<file path="config.mk">
export PLATFORM = asap7
export DESIGN_NAME = sipo_rx_flat
export DESIGN_NICKNAME = d
export VERILOG_FILES = /design/src/rtl/sipo_rx_if.sv /design/src/rtl/sipo_rx.sv /design/src/flat_wrapper.sv
export SDC_FILE = /design/constraint.sdc
export NUM_CORES = 1
export LEC_CHECK = 0
export BUFFER_PORTS_ARGS = -buffer_cell BUFx3_ASAP7_75t_R
export CAP_MARGIN = 0
export CORE_ASPECT_RATIO = 1.2
export CORE_MARGIN = 1
export CORE_UTILIZATION = 58
export CORNER = BC
export DETAILED_ROUTE_END_ITERATION = 6
export PLACE_DENSITY = 0.81
export SKIP_CTS_REPAIR_TIMING = 1
export SLEW_MARGIN = 20
export SYNTH_ARGS = -nofsm -noshare
export SYNTH_HDL_FRONTEND = slang
export SYNTH_SLANG_ARGS = --single-unit
</file>
<file path="constraint.sdc">
# times in ps, capacitances in fF
create_clock -name clk -period 255 [get_ports clk]
set_clock_uncertainty 5 [all_clocks]
set_input_delay 12.75 -clock clk [delete_from_list [all_inputs] [get_ports clk]]
set_output_delay 12.75 -clock clk [all_outputs]
set_load 3 [all_outputs]
</file>
<file path="src/rtl/sipo_rx_if.sv">
// Port bundle for the serial-in, parallel-out word receiver.
// master = the receiver itself; slave = the bit source plus word consumer facing it.
interface sipo_rx_if #(
    parameter int N = 16
);
    logic         sin;
    logic         sin_valid;
    logic         sync;
    logic [N-1:0] q;
    logic         q_valid;
    logic         q_ready;
    logic         overrun;
    logic         ovr_clr;
    logic         busy;

    modport master (
        input  sin, sin_valid, sync, q_ready, ovr_clr,
        output q, q_valid, overrun, busy
    );

    modport slave (
        output sin, sin_valid, sync, q_ready, ovr_clr,
        input  q, q_valid, overrun, busy
    );
endinterface

</file>
<file path="src/rtl/sipo_rx.sv">
// Assembles an MSB-first serial stream into N-bit words on a valid/ready port,
// with a sticky overrun flag for words dropped while the consumer stalls.
module sipo_rx #(
    parameter int N = 16
) (
    input  logic      clk,
    input  logic      rst,
    sipo_rx_if.master bus
);
    localparam int SW = N - 1;
    localparam int CW = $clog2(N);
    localparam logic [CW-1:0] LAST = CW'(N - 1);

    logic [SW-1:0] shreg_q, shreg_d;
    logic [CW-1:0] cnt_q, cnt_d;
    logic [N-1:0]  word_q, word_d;
    logic          q_valid_q, q_valid_d;
    logic          overrun_q, overrun_d;
    logic          complete;
    logic          ovr_set;

    always_comb begin
        // NOTE: every signal gets a default first so no path leaves it unassigned (no latches).
        shreg_d   = shreg_q;
        cnt_d     = cnt_q;
        word_d    = word_q;
        q_valid_d = q_valid_q;
        overrun_d = overrun_q;
        complete  = 1'b0;
        ovr_set   = 1'b0;

        // sync realigns the bit stream; a bit arriving with it is the new MSB
        if (bus.sync) begin
            shreg_d = '0;
            cnt_d   = '0;
            if (bus.sin_valid) begin
                shreg_d = SW'(bus.sin);
                cnt_d   = CW'(1);
            end
        end else if (bus.sin_valid) begin
            if (cnt_q == LAST) begin
                complete = 1'b1;
                cnt_d    = '0;
            end else begin
                shreg_d = SW'({shreg_q, bus.sin});
                cnt_d   = cnt_q + CW'(1);
            end
        end

        if (complete) begin
            if (!q_valid_q || bus.q_ready) begin
                word_d    = {shreg_q, bus.sin};
                q_valid_d = 1'b1;
            end else begin
                ovr_set = 1'b1;
            end
        end else if (q_valid_q && bus.q_ready) begin
            q_valid_d = 1'b0;
        end

        // a fresh overrun beats a clear on the same edge
        if (bus.ovr_clr) overrun_d = 1'b0;
        if (ovr_set)     overrun_d = 1'b1;
    end

    always_ff @(posedge clk or posedge rst) begin
        // NOTE: non-blocking assignments so every flop samples pre-edge values.
        if (rst) begin
            shreg_q   <= '0;
            cnt_q     <= '0;
            word_q    <= '0;
            q_valid_q <= 1'b0;
            overrun_q <= 1'b0;
        end else begin
            shreg_q   <= shreg_d;
            cnt_q     <= cnt_d;
            word_q    <= word_d;
            q_valid_q <= q_valid_d;
            overrun_q <= overrun_d;
        end
    end

    assign bus.q       = word_q;
    assign bus.q_valid = q_valid_q;
    assign bus.overrun = overrun_q;
    assign bus.busy    = (cnt_q != '0);
endmodule

</file>
<file path="src/flat_wrapper.sv">
// flat-port wrapper written by rule: the top's interface ports become plain ports
module sipo_rx_flat 
#(
    parameter int N = 16
)
  (clk, rst, bus_sin, bus_sin_valid, bus_sync, bus_q_ready, bus_ovr_clr, bus_q, bus_q_valid, bus_overrun, bus_busy);
  sipo_rx_if #(.N(N)) bus_i ();
  input  logic clk;
  input  logic rst;
  input wire logic [$bits(bus_i.sin)-1:0] bus_sin;
  input wire logic [$bits(bus_i.sin_valid)-1:0] bus_sin_valid;
  input wire logic [$bits(bus_i.sync)-1:0] bus_sync;
  input wire logic [$bits(bus_i.q_ready)-1:0] bus_q_ready;
  input wire logic [$bits(bus_i.ovr_clr)-1:0] bus_ovr_clr;
  output wire logic [$bits(bus_i.q)-1:0] bus_q;
  output wire logic [$bits(bus_i.q_valid)-1:0] bus_q_valid;
  output wire logic [$bits(bus_i.overrun)-1:0] bus_overrun;
  output wire logic [$bits(bus_i.busy)-1:0] bus_busy;
  assign bus_i.sin = bus_sin;
  assign bus_i.sin_valid = bus_sin_valid;
  assign bus_i.sync = bus_sync;
  assign bus_i.q_ready = bus_q_ready;
  assign bus_i.ovr_clr = bus_ovr_clr;
  assign bus_q = bus_i.q;
  assign bus_q_valid = bus_i.q_valid;
  assign bus_overrun = bus_i.overrun;
  assign bus_busy = bus_i.busy;
  sipo_rx #(.N(N)) u_core (.clk(clk), .rst(rst), .bus(bus_i));
endmodule
</file>
==> Yosys cells after proc, flatten, opt, wreduce, memory -nomap -nowiden <==
Index checks and enable logic that the tools add are counted.
{ "op_classes": {"n_addsub": 1, "multipliers": 0, "div": 0, "magnitude_cmp": 0, "eq_ne": 3, "shifts": 0, "mux": 18, "n_bitwise": 0, "reduce_logical": 10} }
{ "op_table": {"columns": ["op", "n"], "rows": [
  ["15-bit 2-to-1 mux", 3],
  ["1-bit 2-to-1 mux", 12],
  ["4-bit 2-to-1 mux", 3],
  ["2-bit AND reduction", 3],
  ["2-bit nonzero test", 3],
  ["4-bit by 1-bit adder with 4-bit output (second input constant)", 1],
  ["4-bit == test (second input constant)", 1],
  ["2-bit inequality test (second input constant)", 2],
  ["4-bit nonzero test", 1],
  ["1-bit logical AND", 1],
  ["1-bit logical NOT", 1],
  ["1-bit logical OR", 1]
]} }
{ "word_totals": {"ff_bits": 37, "latchBits": 0, "ramBits": 0, "romBits": 0, "input_bits": 7, "out_inout_bits": 19, "memories": 0} }

==> Logic depth before layout (Yosys ltp) <==
Gate-level depths: netlist (run 1).
{ "logic_depth": {"depth_word": 6, "ltp_mapped": 6, "depth_no_buf": 3} }

==> Least setup slack after synthesis (run 1) <==
No wires, ideal clock.
{ "synth_timing": {"path_type": "register to register", "start": "register u_core.cnt_q[1]", "end": "register u_core.word_q[0], in the netlist u_core.bus.q[0]", "setup_time_ps": 15.0, "arrival_ps": 163.1, "required_time_ps": 235.0, "path_slack_ps": 71.9, "stages_incl_launch_ff": 7, "period_less_slack_ps": 183.1, "path_cell_list": "DFFASRHQNx1 BUFx4f OR5x1 OR3x1 BUFx6f BUFx12f AOI21x1"} }
{ "synth_between": {"elab_chain_len": 5} }
{ "synth_rtl": {"columns": ["element", "line_no", "rtl"], "rows": [
  ["start, declared", "sipo_rx.sv:15", "logic [CW-1:0] cnt_q, cnt_d;"],
  ["start signal, assigned", "sipo_rx.sv:76", "cnt_q <= cnt_d;"],
  ["4-bit == test", "sipo_rx.sv:41", "if (cnt_q == LAST) begin"],
  ["1-bit 2-to-1 mux", "sipo_rx.sv:41", null],
  ["1-bit 2-to-1 mux", "sipo_rx.sv:40", "end else if (bus.sin_valid) begin"],
  ["1-bit 2-to-1 mux", "sipo_rx.sv:33", "if (bus.sync) begin"],
  ["2-bit AND reduction (no source line)", null, null],
  ["end signal, assigned", "sipo_rx.sv:77", "word_q <= word_d;"],
  ["end, declared", "sipo_rx.sv:16", "logic [N-1:0] word_q, word_d;"]
]} }
Every way passes these cells.
A chain may end at the register's enable or synchronous reset.

==> Worst setup path in the final report (run 1) <==
{ "layout_timing": {"start": "register u_core.cnt_q[1]", "end": "register u_core.word_q[4], in the netlist u_core.bus.q[4]"} }
Same word-level chain as after synthesis.

==> results of run 1 <==
==> area by class of cell <==
class	count	area (sq um)
fillers	239	12.9
clock buffers	7	0.612
multi-input cells	84	10.2
well taps	54	1.57
tie cells	37	1.62
flip-flops and latches	37	14.0
repair buffers	37	3.12
inverters	26	1.14
==> layer usage <==
| layer | vias up | global-route usage |
|---|---|---|
| M7 | - | 0 |
| M6 | 0 | 0 |
| M5 | 0 | 0.0286 |
| M4 | 16 | 0.0266 |
| M3 | 111 | 0.150 |
| M2 | 982 | 0.155 |
| M1 | 673 | - |
==> logic make-up after synthesis <==
group	count (synthesis)
DFF	37
other	1
buffers and inverters	42
and+or+nand+nor	47
xor gates and xnor gates	1
AOI/OAI and AO/OA	36
==> worst max-delay path: stages (launching register included) <==
cell and delay [ps]:
DFFASRHQNx1 69, OR5x1 48, OR3x1 23, BUFx3 27
AOI21x1 13
==> per-stage QoR <==
stage	setup WS (ps)	hold slack, ps
3_3_place_gp	61.7	14.0
5_1_grt	47.8	0.295
6_report	52.4	-0.646
2_1_floorplan	71.9	3.31
4_1_cts	54.8	-28.2
3_5_place_dp	59.1	14.4
==> synthesized netlist by cell type <==
cell / n
OR2x2: 1
OA31x2: 1
AOI21x1: 16
NOR2x1: 3
AO31x2: 1
BUFx3: 2
NAND2x1: 1
INVx1: 26
BUFx4f: 1
AO33x2: 1
OR5x1: 2
BUFx12f: 1
OR4x2: 1
DFFASRHQNx1: 37
XNOR2x2: 1
AOI211x1: 14
AND5x1: 16
BUFx2: 9
BUFx6f: 3
TIEHIx1: 1
AND3x1: 17
AND4x1: 1
OAI21x1: 3
OR3x1: 3
NOR3x1: 2
==> worst max path at each step <==
stage	end	slack, ps	cells past startpoint
after floorplan	u_core.bus.q[0]	72	6
after global routing	u_core.bus.q[15]	48	4
after global placement	u_core.bus.q[4]	62	4
after detailed placement	u_core.bus.q[7]	59	4
final	u_core.bus.q[4]	52	4
after CTS	u_core.bus.q[15]	55	4
==> registers in the layout, summed over array words and instances (netlist names) <==
name                flops
u_core.bus.q           16
u_core.bus.overrun      1
u_core.bus.q_valid      1
u_core.shreg_q         15
u_core.cnt_q            4
==> power groups by stage <==
stage,logic (W),registers (W),clock network (W)
2_1_floorplan,0.0000481,0.000181,0
3_3_place_gp,0.0000453,0.000186,0
3_5_place_dp,0.0000463,0.000187,0
4_1_cts,0.0000464,0.000182,0.000117
5_1_grt,0.0000515,0.000182,0.000123
6_report,0.0000492,0.000182,0.000116
==> flow_summary_export.csv, run 1 <==
group,metric,value,unit
outcome,status,"complete, but fails checks",
outcome,violations,"negative hold slack",
cts,numCtsBuffers,5,
power_and_ir_drop,power.leakage,16.2,nW
route,drt-total-wl,452,um
route,top_layer,"M5",
logic_synthesis,synthDistinctLibCells,25,
layout,nets,235,
power_and_ir_drop,p_per_area,10700,nW/um^2
logic_synthesis,synthAdderAreaFrac,0,
route,via_per_inst,6.32,
layout,diodes,0,
global_routing,grt_pass1_vias,1566,
die,core,45.3,sq um
worst_setup_path,critPathMaxFanout,16,
place,dp_cells,267,
power_and_ir_drop,p_int,0.000238,W
logic_synthesis,yosysTopAreaCellShare,0.517,
sta,setup_viol_count_final,0,
sta,fin_tns_setup,0,ps
worst_setup_path,rr_worst_depth,4,
sta,hold_viol,3,
layout,fin_cells,282,
power_and_ir_drop,p_seq_frac,0.524,
worst_setup_path,critPathKind,"reg2reg",
sta,rsz0062_at_grt,"false",
worst_setup_path,critPathCaptureType,"flip-flop",
logic_synthesis,yosysTopAreaCell,"DFFASRHQNx1",
power_and_ir_drop,swShare,0.313,
cts,cts.path.max_buffers,2,
die,dieArea,78.2,sq um
die,rows,27,
logic_synthesis,syn_inst,164,
route,wl_m3,240,um
min_path,hold_depth,3,
global_routing,grt_max_degree,36,
sta,slew_violations,0,
route,dr.first_iter.drc_count,36,
layout,layout_common_cells,"DFFASRHQNx1, TIEHIx1, BUFx3",
logic_synthesis,synth_compound_area_frac,0.194,
flow_run,drv_cap,0,
die,io_pins,26,
cts,cts_tree,"done",
worst_setup_path,worstSetupStartpoint,"u_core.cnt_q[1]",
power_and_ir_drop,switching_power,0.000109,W
min_path,min_path_type,"in2reg",
cts,clock_latency,37,ps
worst_setup_path,reg2reg_slack,52,ps
sta,fin_crit,203,ps
die,die_x,8.24,um
logic_synthesis,synth_comb_area_leader,"compound AO/OA/AOI/OAI gates",
global_routing,grt_usage,0.0735,
logic_synthesis,ys_seq_area_frac,0.517,
route,routedWlPerCell,1.60,um
route,via_count,1782,
sta,relSlewSlack,0.684,
layout,syn_to_final_growth,19.3,%
power_and_ir_drop,p_comb_frac,0.142,
logic_synthesis,syn_area,27.1,sq um
route,firstDrtPassIters,2,
power_and_ir_drop,ir_drop,2540,uV
worst_setup_path,reg2reg_from,"u_core.cnt_q[1]",
worst_setup_path,reg2reg_to,"u_core.bus.q[4]",
cts,clock-sinks,37,
logic_synthesis,avgSynthCellArea,0.165,sq um
sta,max_freq,4940,MHz
worst_setup_path,required,274,ps
place,io_buffers,25,
cts,h-tree-depth,2,
layout,drive_above_1_share,0.219,
global_routing,overflow,0,
global_routing,grt_pass1_wl,730,um
sta,hold_ws,-0.646,ps
die,die_h,9.49,um
cts,path_clk_slew,23,ps
worst_setup_path,startpoint_type,"flip-flop",
logic_synthesis,yosysWarnings,1,
worst_setup_path,worstPathArrival,222,ps
sta,period_share,0.795,
logic_synthesis,synth_simple_gate_area_frac,0.178,
die,initial_utilization,0.599,
place,placed_cell_area,31.1,sq um
logic_synthesis,ys_seq_elements,37,
place,dp_hpwl,337,um
logic_synthesis,netlist_top_cells_area,"DFFASRHQNx1, AOI211x1, AND5x1",
layout,final_core_util,0.714,
route,wl_m2,153,um
min_path,worstHoldEndpoint,"u_core.shreg_q[10]",
power_and_ir_drop,finalPower,0.000347,W
route,drc,0,
min_path,hold_path_startpoint,"bus_sync",
route,drtAntennaViolNets,0,
place,gp_congestion,0.514,
layout,postLayoutCellArea,32.3,sq um
logic_synthesis,synth-xor-area-share,0.00592,
sta,tightest_slew,101,ps
cts,clock-root-buffer,"BUFx2",
power_and_ir_drop,clock_power_share,0.334,
route,wl_m4,45,um
(Power assumes the default switching activity.)
==> run 2: changes to the inputs <==
--- a/config.mk
+++ b/config.mk
@@ -5,14 +5,15 @@
 export SDC_FILE = /design/constraint.sdc
 export NUM_CORES = 1
 export LEC_CHECK = 0
+export ABC_AREA = 1
 export BUFFER_PORTS_ARGS = -buffer_cell BUFx3_ASAP7_75t_R
 export CAP_MARGIN = 0
 export CORE_ASPECT_RATIO = 1.2
 export CORE_MARGIN = 1
-export CORE_UTILIZATION = 58
+export CORE_UTILIZATION = 53
 export CORNER = BC
 export DETAILED_ROUTE_END_ITERATION = 6
-export PLACE_DENSITY = 0.81
+export PLACE_DENSITY = 0.78
 export SKIP_CTS_REPAIR_TIMING = 1
 export SLEW_MARGIN = 20
 export SYNTH_ARGS = -nofsm -noshare
==> constraint.sdc (replaced) <==
# times in ps, capacitances in fF
create_clock -name clk -period 160 [get_ports clk]
set_clock_uncertainty 5 [all_clocks]
set_input_delay 8 -clock clk [delete_from_list [all_inputs] [get_ports clk]]
set_output_delay 8 -clock clk [all_outputs]
set_load 3 [all_outputs]
==> run 2 against run 1 <==
Synthesized cell count rose by 24%. The run ends with negative setup slack unresolved. Highest routed layer unchanged. Largest cell class is now multi-input combinational cells. Die area rose by 18%. Flip-flop and latch count did not move. Worst setup slack got worse by 61 ps. Worst hold slack improved by 1.2 ps.
==> flow_summary_export.csv, run 2 <==
group,metric,value,unit
outcome,status,"complete, but fails checks",
outcome,violations,"negative setup slack",
route,drt-total-wl,488,um
die,dieArea,92.6,sq um
sta,relSlewSlack,0.706,
logic_synthesis,syn_area,30.7,sq um
cts,numCtsBuffers,5,
route,wl_m4,37,um
cts,cts.path.max_buffers,2,
flow_run,drv_cap,0,
worst_setup_path,critPathTopFamily,"flip-flops",
route,dr.first_iter.drc_count,31,
layout,nets,299,
place,gp_congestion,0.535,
layout,fillers,285,
sta,hold_viol,0,
logic_synthesis,synthFlopType,"DFFASRHQNx1",
route,firstDrtPassIters,3,
layout,largest_register_ffs,16,
logic_synthesis,ys_top_cells_by_count,"NAND2x1, INVx1, DFFASRHQNx1",
die,initial_utilization,0.549,
worst_setup_path,critPathCaptureType,"output port",
logic_synthesis,async_flop_share,1.00,
global_routing,grt_pass1_wl,762,um
layout,drive_above_1_share,0.331,
sta,setup_viol_count_final,31,
power_and_ir_drop,p_int,0.000362,W
logic_synthesis,yosysTopAreaCellShare,0.456,
sta,fin_crit,168,ps
logic_synthesis,ys_seq_area_frac,0.456,
worst_setup_path,cpPeakStageDelay,53,ps
worst_setup_path,worstPathArrival,155,ps
sta,rsz0062_at_grt,"true",
cts,clock-root-buffer,"BUFx2",
layout,syn_to_final_growth,30.3,%
cts,clock-sinks,37,
power_and_ir_drop,swShare,0.327,
worst_setup_path,critPathMaxFanout,3,
global_routing,overflow,0,
worst_setup_path,required,147,ps
layout,layout_common_cells,"INVx1, DFFASRHQNx1, TIEHIx1",
min_path,min_path_type,"in2reg",
logic_synthesis,yosysTopAreaCell,"DFFASRHQNx1",
route,routedWlPerCell,1.38,um
logic_synthesis,netlist_top_cells_area,"DFFASRHQNx1, OAI21x1, NAND2x1",
layout,regArea,14.0,sq um
sta,period_share,1.05,
sta,max_freq,5940,MHz
power_and_ir_drop,ir_drop,4730,uV
place,io_buffers,25,
power_and_ir_drop,clock_power_share,0.467,
sta,slew_violations,0,
worst_setup_path,critPathKind,"reg2out",
route,wl_m3,271,um
sta,fin_tns_setup,-119,ps
global_routing,grt_pass1_vias,1712,
cts,clock_latency,38,ps
die,io_pins,26,
worst_setup_path,cpMaxStageDelayCell,"DFFASRHQNx1",
place,dp_hpwl,328,um
worst_setup_path,cp_cell_sequence,"BUFx3 > INVx2 > OR4x1 > BUFx3",
power_and_ir_drop,switching_power,0.000176,W
die,core,56.0,sq um
global_routing,grt_usage,0.0631,
logic_synthesis,syn_inst,203,
sta,tightest_slew,94.0,ps
die,die_x,8.95,um
route,drc,0,
logic_synthesis,ys_seq_elements,37,
logic_synthesis,avgSynthCellArea,0.151,sq um
sta,hold_ws,0.581,ps
route,via_per_inst,5.42,
cts,cts_tree,"done",
logic_synthesis,yosysWarnings,1,
worst_setup_path,critPathBufInv,3,
cts,h-tree-depth,2,
logic_synthesis,yosysMostFrequentCell,"NAND2x1",
power_and_ir_drop,finalPower,0.000539,W
global_routing,grt_max_degree,38,
layout,diodes,0,
worst_setup_path,crit_top_cell,"BUFx3",
cts,path_clk_slew,28,ps
logic_synthesis,synthDistinctLibCells,24,
route,drtAntennaViolNets,0,
route,via_count,1914,
power_and_ir_drop,p_seq_frac,0.379,
die,die_h,10.3,um
route,wl_m2,168,um
layout,multiInputGateArea,14.5,sq um
sta,setup_slack,-8.28,ps
power_and_ir_drop,power.leakage,21.3,nW
power_and_ir_drop,p_per_area,13500,nW/um^2
power_and_ir_drop,p_comb_frac,0.154,
die,rows,30,
worst_setup_path,startpoint_type,"flip-flop",
run 2: changes by cell type in the layout (fill, tap and decap cells not counted), sizes merged, moves of 14 or more:
cell	change
AND5	-16
AOI211	-14
OAI21	+29
NAND2	+47
AND3	-15
INV	+16
NAND3	+18
AOI21	-16
BUF	+19
run 2: tightest hold or removal path, delay by kind of cell:
family,cells,cell delay (ps)
AND/OR/NAND/NOR,2,16
buffers and inverters,2,34
run 2: logic make-up (layout without fill, tap and decap cells):
| logic type | after synthesis | count (layout) | share of synthesized area |
|---|---|---|---|
| other | 1 | 37 | 0.00142 |
| flip-flops | 37 | 37 | 0.456 |
| buffers and inverters | 51 | 105 | 0.100 |
| XOR/XNOR | 1 | 1 | 0.00522 |
| AND/OR/NAND/NOR | 76 | 76 | 0.299 |
| AO/OA/AOI/OAI | 37 | 37 | 0.138 |
run 2: final timing paths:
kind,startpoint,to,slack [ps],cells after the start
worst max register to register,u_core.cnt_q[0],u_core.bus.q[5],-8,7
worst min register to register,u_core.bus.q[2],u_core.bus.q[2],41,3
worst max-delay path,u_core.cnt_q[0],bus_busy,-8,4
worst min-delay path,bus_q_ready,u_core.bus.q_valid,0.6,4
min in group asynchronous,rst,u_core.bus.q[4],10,5
max in group asynchronous,rst,u_core.shreg_q[10],114,5
run 2: power groups by stage:
stage	Combinational (W)	Clock, W	Sequential, W
5_1_grt	0.0000871	0.000263	0.000205
4_1_cts	0.0000629	0.000255	0.000205
2_1_floorplan	0.0000521	0	0.000212
6_report	0.0000832	0.000251	0.000204
3_3_place_gp	0.0000625	0	0.000212
3_5_place_dp	0.0000627	0	0.000212
run 2: final cells by class:
type / instances / area share
clock buffers: 7 / 0.0207
repair buffers: 56 / 0.134
flip-flops and latches: 37 / 0.350
clock inverters: 1 / 0.00218
well taps: 60 / 0.0437
tie cells: 37 / 0.0404
inverters: 41 / 0.0466
multi-input cells: 114 / 0.362
run 2: through the flow:
step            util  setup WS [ps]  std cells  cell area, sq um
4_1_cts        0.664          -19.1        332              37.2
5_1_grt        0.715          -12.3        353              40.1
6_report       0.715          -8.28        353              40.1
3_3_place_gp   0.648          0.822        324              36.3
2_1_floorplan      -          -5.09        239              32.5
3_5_place_dp   0.648          -3.03        324              36.3
run 2: routing by layer:
| layer | vias to the layer above | GRT usage | part of all wire |
|---|---|---|---|
| M7 | - | 0 | 0 |
| M6 | 0 | 0 | 0 |
| M5 | 0 | 0.0181 | 0.023 |
| M4 | 18 | 0.0231 | 0.076 |
| M3 | 84 | 0.130 | 0.56 |
| M2 | 1061 | 0.136 | 0.34 |
| M1 | 751 | - | - |
==> run 3: changes to the inputs <==
==> constraint.sdc (replaced) <==
# times in ps, capacitances in fF
create_clock -name clk -period 160 [get_ports clk]
set_clock_uncertainty 5 [all_clocks]
set_input_delay 16 -clock clk [delete_from_list [all_inputs] [get_ports clk]]
set_output_delay 16 -clock clk [all_outputs]
set_load 3 [all_outputs]
==> run 3 against run 2 <==
The run still ends with negative setup slack unresolved. Wire length increased by 0.41%. Register-to-register slack about the same. Clock power about the same. Cell count is 0.28% lower. Sequential share of layout area down 0.51 points. Non-clock buffer count down 1. Flip-flop and latch count is the same. Design area up 1.5%. Utilization is 1.1 points higher. First-iteration DRC count fell by 19%. Clock-buffer cell count did not move. Critical endpoint unchanged. Largest cell class unchanged. Largest power group unchanged.
==> flow_summary_export.csv, run 3 (synthesis gave the netlist of run 2 again) <==
group,metric,value,unit
route,firstDrtPassIters,3,
place,io_buffers,25,
die,die_x,8.95,um
die,core,56.0,sq um
sta,relSlewSlack,0.717,
route,dr.first_iter.drc_count,25,
sta,hold_ws,4.38,ps
layout,layout_common_cells,"DFFASRHQNx1, TIEHIx1, INVx1",
route,wl_m2,171,um
route,drt-total-wl,490,um
outcome,status,"complete, but fails checks",
outcome,violations,"negative setup slack",
sta,rsz0062_at_grt,"true",
die,initial_utilization,0.549,
sta,tightest_slew,90.5,ps
sta,slew_violations,0,
route,via_count,1929,
cts,clock-sinks,37,
layout,drive_above_1_share,0.342,
worst_setup_path,critPathCaptureType,"output port",
route,wl_m4,42,um
cts,cts_tree,"done",
global_routing,grt_max_degree,38,
route,wl_m3,266,um
cts,numCtsBuffers,5,
sta,fin_crit,170,ps
global_routing,overflow,0,
worst_setup_path,critPathMaxFanout,3,
power_and_ir_drop,finalPower,0.000539,W
die,rows,30,
die,io_pins,26,
layout,fillers,275,
global_routing,grt_usage,0.0631,
layout,postLayoutCellArea,40.6,sq um
place,pre_cts_slack,-3.03,ps
sta,setup_slack,-10.1,ps
worst_setup_path,worstPathArrival,149,ps
flow_run,drv_cap,0,
route,routedWlPerCell,1.39,um
sta,hold_viol,0,
cts,cts.path.max_buffers,2,
min_path,min_path_type,"in2reg",
place,placed_cell_area,36.3,sq um
sta,setup_viol_count_final,33,
power_and_ir_drop,ir_drop,4720,uV
sta,period_share,1.06,
route,drtAntennaViolNets,0,
cts,path_clk_slew,26,ps
cts,clock_latency,39,ps
cts,clock-root-buffer,"BUFx2",
route,via_per_inst,5.48,
layout,syn_to_final_growth,32.2,%
worst_setup_path,critPathKind,"reg2out",
die,dieArea,92.6,sq um
worst_setup_path,startpoint_type,"flip-flop",
place,dp_hpwl,328,um
global_routing,grt_pass1_vias,1712,
worst_setup_path,required,139,ps
global_routing,grt_pass1_wl,762,um
power_and_ir_drop,p_per_area,13300,nW/um^2
die,die_h,10.3,um
sta,max_freq,5880,MHz
power_and_ir_drop,power.leakage,22.2,nW
layout,nets,298,
place,gp_congestion,0.535,
route,drc,0,
layout,diodes,0,
layout,final_core_util,0.726,
cts,h-tree-depth,2,
layout,largest_register_ffs,16,
[run 3: worst paths after layout]
kind | cells past startpoint | end | start | slack [ps]
worst max-delay path | 4 | bus_busy | u_core.cnt_q[0] | -10
worst min-delay path | 4 | u_core.cnt_q[3] | bus_sync | 4
worst max register to register | 7 | u_core.bus.q[5] | u_core.cnt_q[1] | -7
worst min register to register | 1 | u_core.bus.overrun | u_core.bus.overrun | 36
max in group asynchronous | 4 | u_core.shreg_q[8] | rst | 120
min in group asynchronous | 4 | u_core.bus.overrun | rst | 6
[run 3: report_power, final]
group	leakage [nW]	switching, W	internal, W
logic	17.7	0.0000530	0.0000295
clock network	0.739	0.000122	0.000131
registers	3.73	0.00000287	0.000201
[run 3: stage by stage]
| step | std cells | setup TNS [ps] |
|---|---|---|
| after detailed placement | 324 | -25.3 |
| after floorplan | 239 | -41.2 |
| after global placement | 324 | 0 |
| after CTS | 332 | -117 |
| final | 352 | -143 |
| after global routing | 352 | -292 |
[run 3: critical path: stages (launching register included)]
cell	delay, ps
DFFASRHQNx1	47
BUFx3	17
INVx2	6
OR4x1	25
BUFx3	16
[run 3: final cells by class]
type / count / area (sq um) / area share
clock inverters: 1 / 0.0875 / 0.00215
inverters: 41 / 1.88 / 0.0463
repair buffers: 55 / 5.42 / 0.133
multi-input cells: 114 / 15.0 / 0.370
well taps: 60 / 1.75 / 0.0430
tie cells: 37 / 1.62 / 0.0398
flip-flops and latches: 37 / 14.0 / 0.345
clock buffers: 7 / 0.831 / 0.0204
[run 3: metal layers]
| metal | part of all wire | vias to the layer above | GRT usage |
|---|---|---|---|
| M6 | 0 | 0 | 0 |
| M5 | 0.020 | 0 | 0.0181 |
| M3 | 0.54 | 88 | 0.130 |
| M2 | 0.35 | 1080 | 0.136 |
| M1 | - | 745 | - |
| M7 | 0 | - | 0 |
| M4 | 0.086 | 16 | 0.0231 |
